### src/rtl/fixed_pt_divider.sv
// Unsigned fixed-point divider: quotient = floor((dividend << DECIMAL_PLACE) / divisor),
// one restoring-division step per cycle. Define FIXED_PT_DIVIDER_ROUND_EN for round-half-up.
`timescale 1ns/1ps
module fixed_pt_divider #(
  parameter int unsigned OPERAND_WIDTH = 24,
  parameter int unsigned DECIMAL_PLACE = 8
) (
  input  logic                     clk,
  input  logic                     rst_n,
  input  logic                     start,
  input  logic [OPERAND_WIDTH-1:0] dividend,
  input  logic [OPERAND_WIDTH-1:0] divisor,
  output logic                     busy,
  output logic                     done,
  output logic [OPERAND_WIDTH-1:0] quotient,
  output logic                     div_by_zero,
  output logic                     overflow
);

  localparam int unsigned W = OPERAND_WIDTH;
`ifdef FIXED_PT_DIVIDER_ROUND_EN
  localparam int unsigned GUARD = 1;
`else
  localparam int unsigned GUARD = 0;
`endif
  localparam int unsigned ITER = W + DECIMAL_PLACE + GUARD;
  localparam int unsigned CW   = $clog2(ITER + 1);

  typedef enum logic [1:0] {
    IDLE,
    DIVIDE,
    FINISH
  } state_t;

  state_t            state_q;
  logic [W:0]        rem_q;
  logic [ITER-1:0]   acc_q;
  logic [W-1:0]      div_q;
  logic [CW-1:0]     cnt_q;
  logic              busy_q;
  logic              done_q;
  logic [W-1:0]      quot_q;
  logic              dz_q;
  logic              ov_q;

  logic [W+1:0]      rem_shift;
  logic [W:0]        trial;
  logic              fits;
  logic [W:0]        rem_d;
  logic [ITER-1:0]   acc_d;
  logic [ITER-1:0]   rounded;
  logic              last;
  logic              ovf_d;
  logic [W-1:0]      quot_d;

  // acc_q shifts numerator bits out of the top while quotient bits enter at the bottom
  always_comb begin
    rem_shift = {rem_q, acc_q[ITER-1]};
    fits      = rem_shift >= {2'b00, div_q};
    trial     = rem_shift[W:0] - {1'b0, div_q};
    rem_d     = fits ? trial : rem_shift[W:0];
    acc_d     = {acc_q[ITER-2:0], fits};
    last      = (cnt_q == CW'(ITER - 1));
`ifdef FIXED_PT_DIVIDER_ROUND_EN
    // acc_d holds twice the quotient; adding the guard bit rounds half-up
    rounded   = (acc_d >> 1) + ITER'(acc_d[0]);
`else
    rounded   = acc_d;
`endif
    ovf_d     = (rounded >> W) != '0;
    quot_d    = ovf_d ? '1 : rounded[W-1:0];
  end

  always_ff @(posedge clk or negedge rst_n) begin
    if (!rst_n) begin
      state_q <= IDLE;
      rem_q   <= '0;
      acc_q   <= '0;
      div_q   <= '0;
      cnt_q   <= '0;
      busy_q  <= 1'b0;
      done_q  <= 1'b0;
      quot_q  <= '0;
      dz_q    <= 1'b0;
      ov_q    <= 1'b0;
    end else begin
      case (state_q)
        IDLE: begin
          if (start) begin
            busy_q <= 1'b1;
            ov_q   <= 1'b0;
            if (divisor == '0) begin
              state_q <= FINISH;
              done_q  <= 1'b1;
              quot_q  <= '1;
              dz_q    <= 1'b1;
            end else begin
              state_q <= DIVIDE;
              dz_q    <= 1'b0;
              rem_q   <= '0;
              acc_q   <= ITER'(dividend) << (ITER - W);
              div_q   <= divisor;
              cnt_q   <= '0;
            end
          end
        end
        DIVIDE: begin
          rem_q <= rem_d;
          acc_q <= acc_d;
          cnt_q <= cnt_q + CW'(1);
          if (last) begin
            state_q <= FINISH;
            done_q  <= 1'b1;
            quot_q  <= quot_d;
            ov_q    <= ovf_d;
          end
        end
        FINISH: begin
          state_q <= IDLE;
          done_q  <= 1'b0;
          busy_q  <= 1'b0;
        end
        default: begin
          state_q <= IDLE;
          done_q  <= 1'b0;
          busy_q  <= 1'b0;
        end
      endcase
    end
  end

  assign busy        = busy_q;
  assign done        = done_q;
  assign quotient    = quot_q;
  assign div_by_zero = dz_q;
  assign overflow    = ov_q;

endmodule

### config.mk
export PLATFORM = asap7
export DESIGN_NAME = fixed_pt_divider
export DESIGN_NICKNAME = d
export VERILOG_FILES = /design/src/rtl/fixed_pt_divider.sv
export SDC_FILE = /design/constraint.sdc
export NUM_CORES = 1
export LEC_CHECK = 0
export BUFFER_PORTS_ARGS = -buffer_cell BUFx2_ASAP7_75t_R
export CORE_MARGIN = 2.5
export CORE_UTILIZATION = 40
export CORNER = TC
export DETAILED_ROUTE_END_ITERATION = 12
export SKIP_LAST_GASP = 1
export SYNTH_ARGS = -nofsm -noshare
export SYNTH_HDL_FRONTEND = slang
export SYNTH_SLANG_ARGS = --single-unit
### constraint.sdc
# times in ps, capacitances in fF
create_clock -name clk -period 400 [get_ports clk]
set_input_delay 100 -clock clk [delete_from_list [all_inputs] [get_ports clk]]
set_output_delay 100 -clock clk [all_outputs]
set_load 1 [all_outputs]
==> impl_metrics.csv, run 1 <==
group,metric,value,unit
logic_synthesis,synthArstFlopShare,100,%
timing,setup_ws,-10.7,ps
die,die_h,21.3,um
run_status,status,"finished with violations",
critical_path,cp-end-kind,"flop",
cts,clk_pin_slew,16,ps
power,total_power,0.00286,W
grt,grt.total_usage,6.62,%
logic_synthesis,synthTopCellsByArea,"DFFASRHQNx1, XNOR2x2, AO21x1, AND2x2, INVx1",
logic_synthesis,synthCells,712,
routing,via_per_inst,7.16,
cells_and_area,final_nets,1014,
routing,first_iter_violations,151,
critical_path,r2r_cells,13,
critical_path,cp.required,474,ps
critical_path,cp_data_arrival_time,485,ps
cts,cts_root_buf,"BUFx4",
die,rows,59,
place,port_buffers,78,
run_status,violations,"negative setup slack",
critical_path,path_cells,"INVx1 -> NAND2x1 -> FAx1 -> INVx1 -> MAJx2 -> AOI211x1 -> OR3x1 -> NAND2x1 -> AOI221x1 -> BUFx3 -> OR3x1 -> XNOR2x1 -> AO32x1",
routing,m3_wirelength,1.27,mm
cts,clk_path_buf_depth,2,
logic_synthesis,syn_area,106,um2
timing,worst_pin_slew,203,ps
routing,drc_errors,0,
critical_path,setup.worst_path.class,"flop to flop",
timing,fmax,2.43,GHz
power,power_frac_seq,23.3,%
power,pwr-share-comb,63.4,%
critical_path,cp_max_fo,5,
cells_and_area,drive_above_1_share,36.3,%
cts,numCtsBuffers,17,
die,chipWidth,21.3,um
routing,wl,2.53,mm
power,switchingPower,0.00118,W
power,ir_drop,7.72,mV
die,dieArea,454,um2
place,gp_congestion,0.556,
logic_synthesis,synth_most_common_cell,"DFFASRHQNx1",
logic_synthesis,ys.flop_type,"DFFASRHQNx1",
flow_run,cap_violations,0,
cts,cts_hold_buffers,0,
die,initial_core_util,41.1,%
power,leakagePower,91.5,nW
routing,routed-wl-m4,219,um
place,dp_hpwl,1.92,mm
logic_synthesis,yosysTopAreaCellShare,41.7,%
cts,cts_tree,"done",
routing,wl_per_cell,2.31,um
logic_synthesis,synth-seq-cells,117,
logic_synthesis,synthDistinctLibCells,47,
die,ios,79,
grt,grt_pass1_vias,7234,
critical_path,slowest_stage,"DFFASRHQNx1",
timing,post-route-period-util,103,%
logic_synthesis,ys_seq_area_share,41.7,%
power,switching_share,41.2,%
power,internal-power,0.00168,W
cts,insertion_delay,88,ps
critical_path,cp-start-kind,"flop",
routing,first_pass_iters,4,
grt,grt_max_degree,91,
routing,wl_m2,929,um
timing,maxSlewViolCount,0,
logic_synthesis,synthTopCellsByCount,"DFFASRHQNx1, INVx1, AO21x1, AND2x2, NAND2x1",
cells_and_area,nFillCells,1377,
critical_path,cpPeakStageDelay,60,ps
grt,overflow,0,
power,power_density,22100,nW/um2
timing,hold_viol_final,0,
timing,setup_viol,10,
cts,cts.sinks,117,
cells_and_area,syn2layout_area_growth,21.6,%
routing,ant_nets,0,
cells_and_area,utilization,50.0,%
die,core-area,259,um2
timing,rsz0062_at_grt,"yes",
logic_synthesis,yosys.area.top_type,"DFFASRHQNx1",
logic_synthesis,syn_area_per_cell,0.149,um2
cells_and_area,n_antenna_cell,0,
cts,htreeDepth,4,
routing,route.vias.total,7827,
logic_synthesis,synth_warnings,1,
timing,finalCriticalPeriod,411,ps
hold_path,hold_path_class,"input port to asynchronous set/reset pin",
power,clockPowerShare,13.3,%
timing,relSlewSlack,36.6,%
timing,finalClockSkew,9.90,ps
grt,grt_pass1_wl,3.87,mm
[layer usage]
| layer | track usage [%] | up-vias | part of all wire, % |
|---|---|---|---|
| M4 | 2.19 | 84 | 8.7 |
| M2 | 14.0 | 4413 | 37 |
| M6 | 0 | 0 | 0 |
| M1 | - | 2901 | - |
| M3 | 13.8 | 429 | 50 |
| M5 | 2.14 | 0 | 4.1 |
| M7 | 0 | - | 0 |
[through the flow]
stage	std cells	setup slack, ps	area, um2	TNS (ps)	hold slack [ps]
2_1_floorplan	828	4.15	111	0	55.1
3_3_place_gp	1056	-9.14	123	-209	56.9
3_5_place_dp	1056	-12.2	123	-290	57.0
4_1_cts	1090	-15.4	129	-61.9	22.9
5_1_grt	1093	-26.5	129	-360	15.4
6_report	1093	-10.7	129	-56.0	18.5
[cell type report]
| cell class | count | area, um2 | area share [%] |
|---|---|---|---|
| Clock buffer | 18 | 3.54 | 2.74 |
| Clock inverter | 14 | 1.68 | 1.30 |
| Inverter | 114 | 5.13 | 3.97 |
| Multi-Input combinational cell | 442 | 53.1 | 41.1 |
| Sequential cell | 117 | 44.4 | 34.3 |
| Tap cell | 118 | 3.44 | 2.66 |
| Tie cell | 117 | 5.12 | 3.96 |
| Timing Repair Buffer | 153 | 13.0 | 10.0 |
[flip-flops by register name, indices dropped and copies added, names as in the netlist]
signal       cells
state_q          2
done             1
busy             1
div_q           24
acc_q           32
rem_q           25
cnt_q            6
overflow         1
quotient        24
div_by_zero      1
[power by group through the flow]
stage	Clock, W	Combinational (W)	Sequential [W]
floorplan	0	0.00150	0.000657
global placement	0	0.00176	0.000674
detailed placement	0	0.00177	0.000675
CTS	0.000386	0.00180	0.000667
global route	0.000398	0.00189	0.000677
finish	0.000382	0.00181	0.000666
[kinds of logic after synthesis]
kind of cell / share of synthesized area (%)
adders and majority gates: 1.43
buffers and inverters: 8.43
other: 0.0411
and+or+nand+nor: 16.2
DFF: 41.7
AOI/OAI and AO/OA: 25.4
xor gates and xnor gates: 6.76
[path summary, 6_finish.rpt]
check                                startpoint                       end  slack [ps]
setup / recovery           div_q[0]$_DFFE_PN0P_     rem_q[16]$_DFFE_PN0P_         -11
hold reg to reg            acc_q[9]$_DFFE_PN0P_  quotient[10]$_DFFE_PN0P_          53
max in group asynchronous                 rst_n     acc_q[16]$_DFFE_PN0P_         244
setup reg to reg           div_q[0]$_DFFE_PN0P_     rem_q[16]$_DFFE_PN0P_         -11
min in group clk                     divisor[5]      div_q[5]$_DFFE_PN0P_          38
hold / removal                            rst_n   quotient[2]$_DFFE_PN0P_          18
[critical path: cells and delay by family, from the launching register on]
kind                       cells  cell delay, ps
AOI/OAI and AO/OA              3              92
xor gates and xnor gates       1              22
buffers and inverters          3              66
DFF                            1              60
and+or+nand+nor                4             107
adders and majority gates      2              51
[layout by cell type, fill, tap and decap left out, drive strengths merged, types with 7 or more instances in the layout]
cell type and count:
AOI22 25, NOR2 10, AO22 8, MAJ 10, OA222 25, AND2 55, AO32 30, TIEHI 117
OA21 11, OA211 10, AO221 7, OR3 13, DFFASRHQN 117, AOI211 7, INV 127, AO21 56
AND3 17, OR4 8, AOI21 7, OAI22 10, NAND3 14, XNOR2 42, BUF 171, NAND2 40
[what timing repair did]
action	in CTS	in global routing
setup endpoints to repair	22	25
gates resized for setup	4	1
pin swaps	21	13
setup buffers	2	3
(Power assumes the default switching activity.)
==> run 2, diff against run 1 <==
--- a/config.mk
+++ b/config.mk
@@ -6,7 +6,6 @@
 export NUM_CORES = 1
 export LEC_CHECK = 0
 export BUFFER_PORTS_ARGS = -buffer_cell BUFx2_ASAP7_75t_R
-export CORE_MARGIN = 2.5
 export CORE_UTILIZATION = 40
 export CORNER = TC
 export DETAILED_ROUTE_END_ITERATION = 12
==> constraint.sdc (replaced) <==
# times in ps, capacitances in fF
create_clock -name clk -period 400 [get_ports clk]
set_input_delay 80 -clock clk [delete_from_list [all_inputs] [get_ports clk]]
set_output_delay 80 -clock clk [all_outputs]
set_load 1 [all_outputs]
==> run 2 against run 1 <==
  * The run still ends with negative setup slack unresolved
  * Sequential power grew 0.8%
  * Clock-buffer cell count shrank 1
  * Total power barely moved
  * Largest power group unchanged
  * First-iteration DRC count grew 7.9%
  * Clock power increased by 2%
  * Non-clock buffer count fell by 19
  * Final cell count shrank 1.6%
  * Register-to-register slack worse by 2 ps
  * Critical path depth did not move
  * Core utilization is 1.0 points lower
  * Global-route usage up 1.8 points
  * Cell area fell by 0.39%
  * Critical endpoint is now rem_q[20]$_DFFE_PN0P_
==> impl_metrics.csv, run 2 (synthesized netlist as in run 1, its figures left out) <==
group,metric,value,unit
grt,grt.total_usage,8.44,%
critical_path,worstPathBufferInverterCount,3,
grt,grt_pass1_wl,3.65,mm
critical_path,setup.worst_path.class,"flop to flop",
hold_path,holdPathStages,2,
die,chipWidth,18.3,um
run_status,status,"finished with violations",
routing,wl_per_cell,2.18,um
routing,ant_nets,0,
cells_and_area,max_flop_register,"acc_q",
die,die_h,18.3,um
routing,via_per_inst,7.33,
cts,cts_root_buf,"BUFx4",
timing,worst_pin_slew,266,ps
critical_path,cpPeakStageDelay,62,ps
die,initial_core_util,40.4,%
cells_and_area,syn2layout_area_growth,21.2,%
critical_path,cp_data_arrival_time,487,ps
cells_and_area,drive_above_1_share,35.0,%
cts,numCtsBuffers,17,
power,leakagePower,90.2,nW
critical_path,r2r_cells,13,
die,ios,79,
power,total_power,0.00286,W
timing,post-route-period-util,103,%
routing,first_pass_iters,4,
cts,cts.sinks,117,
cts,htreeDepth,4,
cells_and_area,largest_reg_flops,32,
hold_path,hold_path_class,"input port to flop",
grt,grt_pass1_vias,7004,
critical_path,cp-start-kind,"flop",
critical_path,cp_common_cell,"INVx1",
critical_path,path_cells,"INVx1 -> NAND2x1 -> FAx1 -> INVx1 -> MAJx2 -> AOI211x1 -> BUFx3 -> NOR3x1 -> OR3x1 -> AND5x1 -> OR5x1 -> XNOR2x1 -> AO32x1",
critical_path,cp_max_fo,4,
power,power_density,22200,nW/um2
timing,relSlewSlack,16.7,%
die,rows,60,
place,gp_congestion,0.588,
timing,maxSlewViolCount,0,
grt,overflow,0,
critical_path,crit_end,"rem_q[20]$_DFFE_PN0P_",
timing,hold-worst-slack,17.1,ps
cells_and_area,utilization,48.9,%
critical_path,r2r-start,"div_q[0]$_DFFE_PN0P_",
cells_and_area,largestRegisters,"acc_q x32, rem_q x25",
cells_and_area,n_antenna_cell,0,
timing,fmax,2.43,GHz
timing,finalClockSkew,6.20,ps
critical_path,slowest_stage,"DFFASRHQNx1",
cells_and_area,final_cell_mix,"DFFASRHQNx1, TIEHIx1, INVx1",
critical_path,rrSetupSlack,-12,ps
routing,wl,2.34,mm
timing,hold_viol_final,0,
routing,route.vias.total,7886,
place,post-place-ws,-7.58,ps
cts,cts_tree,"done",
critical_path,cp.depth,13,
power,ir_drop,6.37,mV
timing,setup_viol,8,
timing,rsz0062_at_grt,"yes",
place,dp_hpwl,1.70,mm
grt,grt_max_degree,118,
critical_path,startpoint,"div_q[0]$_DFFE_PN0P_",
cts,insertion_delay,85,ps
critical_path,r2r-end,"rem_q[20]$_DFFE_PN0P_",
flow_run,cap_violations,0,
die,dieArea,335,um2
critical_path,critPathTopFamily,"simple AND/OR/NAND/NOR gates",
timing,finalCriticalPeriod,412,ps
critical_path,cp-end-kind,"flop",
run_status,violations,"negative setup slack",
die,core-area,263,um2
cells_and_area,final_nets,995,
cts,clk_path_buf_depth,2,
critical_path,cp.required,475,ps
routing,drc_errors,0,
timing,setup_ws,-12.3,ps
cts,clk_pin_slew,17,ps
place,port_buffers,78,
routing,first_iter_violations,163,
## run 2: cell types whose count changed in the layout (fill, tap and decap cells not counted), moves of 2 or more
cell / delta
INVx4: -3
BUFx3: -22
BUFx6f: +3
INVx3: +2
CKINVDCx6p67: +4
## run 2: cell type report
type / instances / area (um2)
well taps: 120 / 3.50
tie cells: 117 / 5.12
repair buffers: 134 / 11.6
inverters: 114 / 5.13
fillers: 1359 / 134
clock inverters: 15 / 2.57
clock buffers: 17 / 3.37
multi-input cells: 442 / 53.2
flip-flops and latches: 117 / 44.4
## run 2: per-stage QoR
step                area (um2)  setup TNS [ps]  instances
floorplan                  111               0        828
global placement           122               0       1038
detailed placement         122           -22.5       1038
CTS                        128           -47.0       1074
global route               129            -328       1076
finish                     129           -46.4       1076
## run 2: repair_timing
item                                    4_1_cts  5_1_grt
pin swaps                                     5       30
setup buffers                                 4        5
hold buffers                                  0        0
endpoints found under the setup margin       17       25
gates resized for setup                       4        6
## run 2: how the worst min path moves through the flow
stage	endpoint	from	slack (ps)
after global placement	quotient[7]$_DFFE_PN0P_	quotient[7]$_DFFE_PN0P_	57
final	div_q[5]$_DFFE_PN0P_	divisor[5]	17
after global routing	div_q[5]$_DFFE_PN0P_	divisor[5]	12
after detailed placement	quotient[15]$_DFFE_PN0P_	quotient[15]$_DFFE_PN0P_	57
after floorplan	quotient[18]$_DFFE_PN0P_	quotient[18]$_DFFE_PN0P_	55
after CTS	div_q[5]$_DFFE_PN0P_	divisor[5]	15
## run 2: worst reg2reg max path: stages (launching register included)
cell	delay, ps
DFFASRHQNx1	62
INVx1	19
NAND2x1	15
FAx1	29
INVx1	16
MAJx2	31
AOI211x1	22
BUFx3	24
NOR3x1	15
OR3x1	40
AND5x1	30
OR5x1	49
XNOR2x1	23
AO32x1	29
## run 2: report_power, final
group	total, W	switching [W]	internal [W]
clock network	0.000388	0.000187	0.000201
registers	0.000671	0.000143	0.000528
logic	0.00180	0.000853	0.000947
total	0.00286	0.00118	0.00168
## run 2: metal layers
metal | track usage [%] | share of wire [%] | vias up | routed length, um
M7 | 0 | 0 | - | 0
M6 | 0 | 0 | 0 | 0
M5 | 2.57 | 3.1 | 0 | 73
M4 | 2.19 | 8.0 | 78 | 187
M3 | 17.0 | 50 | 443 | 1170
M2 | 19.6 | 39 | 4503 | 907
M1 | - | - | 2862 | -
